==> config.mk <==
export PLATFORM = asap7
export DESIGN_NAME = gnr_cycle_ctrl
export DESIGN_NICKNAME = d
export VERILOG_FILES = /design/src/rtl/gnr_cycle_ctrl.sv
export SDC_FILE = /design/constraint.sdc
export NUM_CORES = 1
export LEC_CHECK = 0
export ABC_AREA = 1
export BUFFER_PORTS_ARGS = -buffer_cell BUFx2_ASAP7_75t_R
export CAP_MARGIN = 5
export CORE_MARGIN = 2
export CORE_UTILIZATION = 45
export CORNER = TC
export CTS_BUF_LIST = BUFx8_ASAP7_75t_R
export CTS_CLUSTER_SIZE = 20
export DETAILED_ROUTE_END_ITERATION = 12
export PLACE_DENSITY = 0.77
export RECOVER_POWER = 50
export SLEW_MARGIN = 20
export SYNTH_ARGS = -nofsm -noshare
export SYNTH_HDL_FRONTEND = slang
export SYNTH_SLANG_ARGS = --single-unit
==> constraint.sdc <==
# times in ps, capacitances in fF
create_clock -name clk -period 550 [get_ports clk]
set_clock_uncertainty 20 [all_clocks]
set_input_delay 55 -clock clk [delete_from_list [all_inputs] [get_ports clk]]
set_output_delay 55 -clock clk [all_outputs]
set_load 2 [all_outputs]
==> src/rtl/gnr_cycle_ctrl.sv <==
// ---------------------------------------------------------------------------
// gnr_cycle_ctrl -- run controller for cycle detection on a gene-regulatory
// network (GRN). A tortoise (s0) and a hare (s1) copy of the network are
// stepped together. The run stops when their states match or when the step
// limit is reached, and the outcome is then reported.
//
// Optional build macro: GNR_CTRL_PERF_EN adds a run cycle counter. When it is
// undefined, res_cycles is tied to 0.
//
// Ports
//   clk, rst            sole clock; synchronous active-high reset
//   start               run enable; while low, no step is issued
//   init_valid/ready    initial-state handshake (ready only in IDLE)
//   init_data           initial network state
//   reset_nos           one-cycle node load pulse, with init_state
//   init_state          per-node load value (bit i -> node i)
//   start_s0/start_s1   tortoise/hare step pulses (always issued together)
//   s0_vec/s1_vec       node outputs, compared in CMP
//   res_valid/ready     result handshake
//   res_state           s1_vec captured when the run ends
//   res_steps           number of step pulses issued in this run
//   res_timeout         run ended at MAX_STEPS without a match
//   res_cycles          LOAD+STEP+CMP cycles of the run (perf build only)
// ---------------------------------------------------------------------------
module gnr_cycle_ctrl #(
    parameter int N_NODES   = 8,
    parameter int CNT_W     = 16,
    parameter int MAX_STEPS = 1000
) (
    input  logic               clk,
    input  logic               rst,
    input  logic               start,
    input  logic               init_valid,
    output logic               init_ready,
    input  logic [N_NODES-1:0] init_data,
    output logic               reset_nos,
    output logic [N_NODES-1:0] init_state,
    output logic               start_s0,
    output logic               start_s1,
    input  logic [N_NODES-1:0] s0_vec,
    input  logic [N_NODES-1:0] s1_vec,
    output logic               res_valid,
    input  logic               res_ready,
    output logic [N_NODES-1:0] res_state,
    output logic [CNT_W-1:0]   res_steps,
    output logic               res_timeout,
    output logic [31:0]        res_cycles
);

    localparam logic [CNT_W-1:0] LP_MAX = CNT_W'(MAX_STEPS);

    typedef enum logic [2:0] {IDLE, LOAD, STEP, CMP, RESULT} state_t;

    state_t             r_state;
    state_t             w_next;
    logic               r_reset_nos;
    logic [N_NODES-1:0] r_init_state;
    logic               r_step_pulse;
    logic [CNT_W-1:0]   r_steps;
    logic [N_NODES-1:0] r_res_state;
    logic               r_res_timeout;
    logic               w_accept;
    logic               w_match;
    logic               w_done;

    assign init_ready = (r_state == IDLE) && start && !rst;
    assign w_accept   = init_ready && init_valid;
    assign w_match    = (s0_vec == s1_vec);
    assign w_done     = (r_state == CMP) && (w_match || (r_steps == LP_MAX));

    always_comb begin
        w_next = r_state;
        case (r_state)
            IDLE:    if (w_accept) w_next = LOAD;
            LOAD:    w_next = STEP;
            // The step pulse is already on the wire during this cycle, so the
            // nodes advance on the edge that leaves STEP.
            STEP:    if (r_step_pulse) w_next = CMP;
            CMP:     w_next = w_done ? RESULT : STEP;
            RESULT:  if (res_ready) w_next = IDLE;
            default: w_next = IDLE;
        endcase
    end

    always_ff @(posedge clk) begin
        if (rst) begin
            r_state       <= IDLE;
            r_reset_nos   <= 1'b0;
            r_init_state  <= '0;
            r_step_pulse  <= 1'b0;
            r_steps       <= '0;
            r_res_state   <= '0;
            r_res_timeout <= 1'b0;
        end else begin
            r_state      <= w_next;
            r_reset_nos  <= (w_next == LOAD);
            r_init_state <= w_accept ? init_data : '0;
            // Pulses are registered outputs, so start is sampled on the edge
            // that enters (or stays in) STEP. A low sample gives a paused STEP.
            r_step_pulse <= (w_next == STEP) && start;
            if (w_accept)
                r_steps <= '0;
            else if ((r_state == STEP) && r_step_pulse && (r_steps != LP_MAX))
                r_steps <= r_steps + 1'b1;
            if (w_done) begin
                r_res_state   <= s1_vec;
                // A match wins over the step limit.
                r_res_timeout <= !w_match;
            end
        end
    end

    assign reset_nos   = r_reset_nos;
    assign init_state  = r_init_state;
    assign start_s0    = r_step_pulse;
    assign start_s1    = r_step_pulse;
    assign res_valid   = (r_state == RESULT);
    assign res_state   = r_res_state;
    assign res_steps   = r_steps;
    assign res_timeout = r_res_timeout;

`ifdef GNR_CTRL_PERF_EN
    logic [31:0] r_cyc;
    logic [31:0] r_res_cycles;
    logic [31:0] w_cyc_inc;
    logic        w_busy;

    assign w_busy    = (r_state == LOAD) || (r_state == STEP) || (r_state == CMP);
    assign w_cyc_inc = (r_cyc == '1) ? r_cyc : r_cyc + 32'd1;

    always_ff @(posedge clk) begin
        if (rst) begin
            r_cyc        <= '0;
            r_res_cycles <= '0;
        end else begin
            if (w_accept)
                r_cyc <= '0;
            else if (w_busy)
                r_cyc <= w_cyc_inc;
            // The final CMP cycle is included in the latched value.
            if (w_done)
                r_res_cycles <= w_cyc_inc;
        end
    end

    assign res_cycles = r_res_cycles;
`else
    assign res_cycles = 32'd0;
`endif

endmodule

==> impl.org, run 1 <==
** Status
- The flow ran to the end, and the final reports show no timing, DRC or antenna violations.

** Timing
- The tightest hold path in the finished design has a slack of 5.89 ps.
- For the finished layout, the period the worst path requires is 317 ps.
- Setup violations remaining at the end of the flow were counted as 0.
- In this run the tightest slew margin relative to its limit is 0.593.
- Setup_tns :: 0 ps
- Highest achievable clock rate :: 3150 MHz
- Share of the clock period used by the worst path :: 0.576
- Count of pins over their slew limit :: 0
- RSZ-0062 raised after global routing :: false
- The hold violation total from the final report is 0.
- At the pin with the least slew margin, the transition time is 130 ps.

** Setup path
- By instance count, the cell type seen most on the critical path is INVx1.
- Kind of cell with the highest combined delay on the critical path :: buffers and inverters
- Maximum fanout along the worst path :: 11
- Kind of critical path :: flop to flop
- Endpoint arrival time on the critical path :: ~340 ps
- The critical path goes through INVx1, NOR2x1, INVx1, OAI21x1, AOI21x1.
- Critical Path Source Type :: flop
- For this run, the slowest stage of the critical path takes 81 ps.
- The slowest stage of the critical path belongs to the cell INVx1.
- Buffers plus inverters on the worst setup path :: 2
- Required time of the worst setup path :: 572 ps
- Capturing element type of the critical path :: flop

** Clock network
- CTS placed an instance of BUFx8 at the clock tree root.
- Clock network latency to the later pin of the worst-skew pair :: 48 ps
- Clock-pin slew was measured on the worst setup and hold paths at 17 ps.
- Hold buffer count at cts :: 0
- The clock passes through at most 2 buffers.
- Number of instances resized during post-cts repair :: 0
- Counting the buffers created by CTS gives 5.
- Number of clock sinks :: 38
- Post-CTS setup buffer count :: 0
- Htree depth :: 2
- TritonCTS built the clock tree.

** Floorplan
- Die X-Extent :: 13.2 um
- The floorplan step defined a die boundary enclosing 175 um^2.
- Rows :: 33
- The floorplan step set the die height to 13.2 um.
- The initial utilization of the core area, before any placement, comes to 0.470.
- I/O pin total :: 99
- The floorplan step defined a core boundary enclosing around 81 um^2.

** Finish
- Counting the fill cells in the layout gives between 400 and 500.
- Area taken by multi-input logic gates :: 21.2 um^2
- Of the cells placed in the final design, the portion with a size suffix greater than 1 is 0.364.
- Across the whole layout, storage elements account for ~11 um^2.
- Number of antenna cells inserted :: 0
- Compared with the post-synthesis result, the final layout area differs by 14.7%.
- The net count of the finished layout is 410.

** Route
- Vias after detailed routing :: around 2.5k
- DR WL M3 :: 358 um
- After detailed routing, the number of remaining DRC violations is 0.
- Post-route antenna net violation count :: 0
- The first routing iteration left 53 violations.
- Post-detailed-route via-to-cell ratio :: about 5.6
- Wire length per cell after detailed routing :: 1.68 um
- WL M2 :: approximately 260 um
- Final wirelength :: 753 um
- Iteration count of the initial detailed-routing pass :: 2
- Wire length on M4 :: 89 um
- Highest metal layer used by the detailed router :: M5

** Logic synthesis
- Post-synthesis instance total :: 320
- Most numerous cell in the Yosys netlist :: INVx1
- For this run, the number of Yosys warnings is 1.
- DFFHQNx1 takes more of the synthesized area than any other cell.
- The synthesized design contains 38 register bits.
- The share of synthesized area in the top cell type comes to 0.290.
- Sequential cell area fraction in the yosys report :: 0.290
- Averaged over all synthesized cells, the footprint is 0.119 um^2.
- Top area cells in the synthesized netlist :: DFFHQNx1 (29%), NAND2x1 (7.3%), NOR2x1 (7.3%), AOI21x1 (6.7%), BUFx2 (6.7%)
- Share of synthesized flip-flops with an asynchronous set or reset :: 0
- After synthesis, the most frequently instantiated cells are INVx1 (42), DFFHQNx1 (38), BUFx2 (35).
- Summing every instance area after synthesis gives ~38 um^2.
- Among all flip-flop cells after synthesis, the most frequent one is DFFHQNx1.
- Number of distinct library cells after synthesis :: 29

** Place
- The HPWL after detailed placement is 644 um.
- The congestion estimate from routability-driven global placement came to 0.538.
- In this run the tool buffered the top-level ports with 66 buffer cells.

** Job
- Number of max-capacitance violations reported :: 0

** GRT
- Tot GR Track Use :: 0.0535
- Entering global routing, the biggest net connects 16 pins.
- The first global-routing pass estimated ~1.2 mm of wire.
- The number of global-route vias before repair is approximately 2.5k.
- Final global-route overflow total :: 0

** Min path
- Worst min-delay path class :: input pin to flop

** Pwr
- Leakage Power :: 39.3 nW
- VDD sags by at most 1410 uV.
- Power per standard cell area :: approximately 3800 nW/um^2
==> registers in the layout (all words and copies together) (netlist names) <==
signal and cells:
res_state 8, res_steps 16, res_timeout 1, r_state 3
init_state 8, start_s0 1, reset_nos 1
==> cell type report <==
class | instances | area share
inverter | 47 | 0.0509
tap | 66 | 0.0439
timing repair buffer | 66 | 0.110
tie | 32 | 0.0320
multi-input combinational | 191 | 0.485
clock inverter | 3 | 0.00566
clock buffer | 5 | 0.0200
sequential | 38 | 0.253
==> worst paths after layout <==
| check | slack [ps] | end | depth (start not counted) | startpoint |
|---|---|---|---|---|
| max | 233 | res_state[2] | 5 | r_state[2] |
| min | 6 | init_state[1] | 2 | init_data[1] |
| max reg2reg | 233 | res_state[2] | 5 | r_state[2] |
| min reg2reg | 43 | res_timeout | 3 | res_timeout |
==> per-stage QoR <==
| stage | utilization | worst slack [ps] | area [um^2] | power, mW | cells |
|---|---|---|---|---|---|
| after floorplan | - | 268 | 39.6 | 0.103 | 351 |
| after global placement | 0.525 | 222 | 42.7 | 0.105 | 440 |
| after detailed placement | 0.525 | 215 | 42.7 | 0.105 | 440 |
| after CTS | 0.539 | 230 | 43.8 | 0.169 | 448 |
| after global routing | 0.539 | 218 | 43.8 | 0.172 | 448 |
| final | 0.539 | 233 | 43.8 | 0.168 | 448 |
==> layer usage <==
layer,vias to the layer above,global-route usage
M2,1258,0.0975
M4,62,0.0365
M5,0,0.0188
M6,0,0
M7,-,0
M1,1035,-
M3,143,0.108
==> cells in the final DEF (no fill, tap or decap) <==
| master | instances |
|---|---|
| AND3x1 | 5 |
| AND4x1 | 2 |
| AO21x1 | 4 |
| DFFHQNx1 | 38 |
| BUFx8 | 5 |
| NAND3x1 | 10 |
| INVx4 | 1 |
| OR3x1 | 1 |
| OA21x2 | 8 |
| INVx2 | 1 |
| NOR2x2 | 8 |
| NOR3x1 | 5 |
| TIELOx1 | 32 |
| NAND2x2 | 9 |
| AOI21x1 | 22 |
| NOR2x1 | 32 |
| OR4x1 | 1 |
| BUFx2 | 66 |
| XOR2x2 | 14 |
| INVx1 | 43 |
| INVx5 | 3 |
| AND2x2 | 19 |
| INVx3 | 2 |
| OR2x2 | 1 |
| XNOR2x2 | 2 |
| OAI21x1 | 16 |
| NAND2x1 | 32 |
==> kinds of logic (layout without fill, tap and decap cells) <==
group | count (synthesis) | after routing | share of synthesized area
buffers and inverters | 90 | 121 | 0.153
flip-flops | 38 | 38 | 0.290
other | 1 | 32 | 0.00115
XOR/XNOR | 16 | 16 | 0.0672
AO/OA/AOI/OAI | 50 | 50 | 0.147
AND/OR/NAND/NOR | 125 | 125 | 0.342
==> power by group <==
part	total, mW	leakage [nW]	internal [mW]	switching (mW)
Sequential	0.0832	8.34	0.0829	0.000312
Clock	0.0658	1.48	0.0336	0.0321
Combinational	0.0188	29.5	0.00759	0.0112
Total	0.168	39.3	0.124	0.0437
No activity file was read; power rests on OpenSTA's default activity.
==> inputs of run 2 (changes only) <==
==> constraint.sdc (replaced) <==
# times in ps, capacitances in fF
create_clock -name clk -period 310 [get_ports clk]
set_clock_uncertainty 20 [all_clocks]
set_input_delay 31 -clock clk [delete_from_list [all_inputs] [get_ports clk]]
set_output_delay 31 -clock clk [all_outputs]
set_load 2 [all_outputs]
==> run 2 against run 1 <==
  * Combinational power is 110% higher
  * Maximum frequency is 9.8% higher
  * Clock power is 78% higher
  * Total power is 81% higher
  * Sequential power is 77% higher
  * Core utilization is 3.8 points higher
  * Clock-buffer cell count stayed put
  * Wire length is 5.6% higher
  * Critical endpoint is now res_steps[0]
==> impl.org, run 2 (synthesized netlist as in run 1, its figures left out) <==
** Route
- The via count of the routed design was 2,653 (+6.2%).
- The total detailed-routing wirelength was 795 um (+5.6%).
- Violation count after the first detailed-routing iteration :: 25 (-53%)
- The number of routed nets with antenna violations was 0 (unchanged).
- The mean number of vias per cell was 5.43 (-2.7%).
- The number of iterations in the first detailed-routing pass came to 4 (+2).
- Wire length per cell after detailed routing :: 1.63 um (-3.3%)
- The residual DRC count is 0 (unchanged).

** Status
- Outcome :: finished, final reports clean

** GRT
- The wire length of the first global-routing pass was 1.27 mm (+2.7%).
- Vias in the first global route :: 2,706 (+8.2%)
- Final global-route overflow total :: 0 (unchanged)
- The largest net degree at the start of global routing was 16 (unchanged).
- Tot GR Track Use :: 0.0556 (+0.00213)

** Job
- The number of max-cap violations came to 0 (unchanged).

** Pwr
- The sequential fraction of design power was 0.485 (-0.011).
- Fraction of power consumed by combinational cells :: 0.131 (+0.019)
- The clock network power share came to 0.384 (-0.008).
- The net switching power was 79.2 uW (+81%).
- The internal power was 225 uW (+81%).
- The static power due to leakage was 43.6 nW (+11%).
- The switching portion of total power was 0.261 (+0.000341).
- The power density over cell area is 6480 nW/um^2 (+69%).
- Worst voltage drop across the vdd grid :: 2370 uV (+68%)

** Timing
- The hold violation total from the final report was 0 (unchanged).
- Post-route worst hold slack :: 2.37 ps (-3.52 ps)
- The final number of max-transition violations came to 0 (unchanged).
- Share of the clock period used by the worst path :: 0.931 (+0.355)
- The number of endpoints failing setup at the final stage is 0 (unchanged).
- Highest achievable clock rate :: 3460 MHz (+9.8%)
- The worst max-slew margin expressed relative to the limit was 0.619 (+0.0261).
- The time the final worst path needs with I/O delays and setup came to 289 ps (-28.4 ps).
- Setup repair after global routing left no endpoint under its margin.
- The setup total negative slack came to 0 ps (unchanged).
- The slew at the pin with the worst max-slew slack is 122 ps (-8.34 ps).

** Place
- The quantity of I/O buffers inserted on ports came to 66 (unchanged).
- Detailed-placement wirelength estimate :: 660 um (+2.4%)
- Routability Congestion :: 0.550 (+2.1%)

** Setup path
- Maximum fanout along the worst path :: 15 (+4)
- Kind of critical path :: flop to flop
- STA classifies the critical path endpoint as a flop.
- Endpoint arrival time on the critical path :: 305 ps (-33 ps)
- Critical Path Source Type :: flop
- The signal on the critical path passes through NOR2x1, NAND2x1, NOR2x1, NAND2x2, NAND2x2, XOR2x2, NOR2x1.
- The critical path data required time was 326 ps (-245 ps).
- Max incr delay on CP :: 83 ps (+2 ps)
- Crit-path most repeated cell :: NOR2x1
- Among all stages on the critical path, the largest delay is contributed by DFFHQNx1.

** Clock network
- Number of buffers inserted during clock tree synthesis :: 5 (unchanged)
- The setup fix buffers added after clock tree synthesis came to 0 (unchanged).
- The clock latency at the later pin of the worst-skew pair came to 49 ps (about the same).
- The post-CTS clock slew at the launch and capture registers of the worst setup and hold paths was 18 ps (about the same).
- Root buffer cell :: BUFx8
- Maximum count of clock buffers along a single path :: 2 (unchanged)
- TritonCTS built the clock tree.
- The number of clock sinks is 38 (unchanged).
- Number of instances resized during post-cts repair :: 0 (unchanged)
- The CTS H-tree depth is 2 (unchanged).

** Finish
- Commonest non-fill, non-tap cells in the layout :: BUFx2 (99), INVx1 (43), DFFHQNx1 (38)
- Area taken by multi-input logic gates :: 21.2 um^2 (unchanged)
- Number of antenna cells inserted :: 0 (unchanged)
- Most common cell after layout, fill and taps aside :: BUFx2
- Syn-to-layout area delta :: 22.8%
- The register area came to 11.1 um^2 (unchanged).
- Layout cell share with drive strength beyond 1 :: 0.426 (+0.0617)
- Number of nets in the layout :: 451 (+10%)
- Number of flip-flops in the largest register :: 16 (unchanged)
- Count of filler cells inserted in the layout :: 457 (unchanged)

** Floorplan
- Die X-Extent :: 13.2 um (unchanged)
- The area of the core region was 81.3 um^2 (unchanged).
- Die span in y :: 13.2 um (unchanged)
- Rows :: 33 (unchanged)
- The number of I/O pins came to 99 (unchanged).
- Effective utilization at floorplan :: 0.470 (unchanged)
- The full die area came to 175 um^2 (unchanged).

** Min path
- Worst min-delay path class :: input pin to flop
run 2: worst paths after layout:
| path | from | to | slack [ps] | depth (start not counted) |
|---|---|---|---|---|
| worst max-delay path | res_steps[5] | res_steps[0] | 21 | 7 |
| worst min register to register | res_timeout | res_timeout | 43 | 3 |
| worst min-delay path | res_ready | r_state[2] | 2 | 4 |
| worst max register to register | res_steps[5] | res_steps[0] | 21 | 7 |
run 2: area by class of cell:
type,count,share of cell area
timing repair buffer,107,0.169
tie,32,0.0298
multi-input combinational,191,0.453
sequential,38,0.236
tap,66,0.0410
clock buffer,5,0.0187
inverter,47,0.0476
clock inverter,3,0.00528
run 2: stage by stage:
step | cell area (um^2) | util | power (mW) | std cells | setup slack, ps
floorplan | 39.6 | - | 0.183 | 351 | 27.5
global placement | 44.0 | 0.541 | 0.186 | 455 | 22.9
detailed placement | 44.0 | 0.541 | 0.186 | 455 | 17.3
CTS | 47.0 | 0.578 | 0.306 | 489 | 19.9
global route | 46.9 | 0.577 | 0.313 | 489 | 8.14
finish | 46.9 | 0.577 | 0.304 | 489 | 21.4
run 2: timing repair:
item                                   in CTS  in global routing
setup endpoints to repair                   0                  0
endpoints found under the hold margin      18                  0
hold buffers                               26                  0
run 2: routing by layer:
metal / wire length, um / vias to the layer above / GRT usage / share of wire
M7: 0 / - / 0 / 0
M6: 0 / 0 / 0 / 0
M5: 43 / 0 / 0.0195 / 0.054
M4: 99 / 58 / 0.0360 / 0.12
M3: 395 / 151 / 0.119 / 0.50
M2: 257 / 1327 / 0.0956 / 0.32
M1: - / 1117 / - / -
run 2: worst max-delay path, delay by kind of cell (launching register included):
kind          cells  cell delay (ps)
simple gates      6              129
xor+xnor          1               43
flops             1               83
run 2: power groups by stage:
stage          Combinational [mW]  Sequential, mW  Clock [mW]
6_report                   0.0397           0.147       0.117
5_1_grt                    0.0421           0.147       0.123
4_1_cts                    0.0392           0.148       0.119
2_1_floorplan              0.0304           0.153           0
3_3_place_gp               0.0335           0.153           0
3_5_place_dp               0.0338           0.153           0
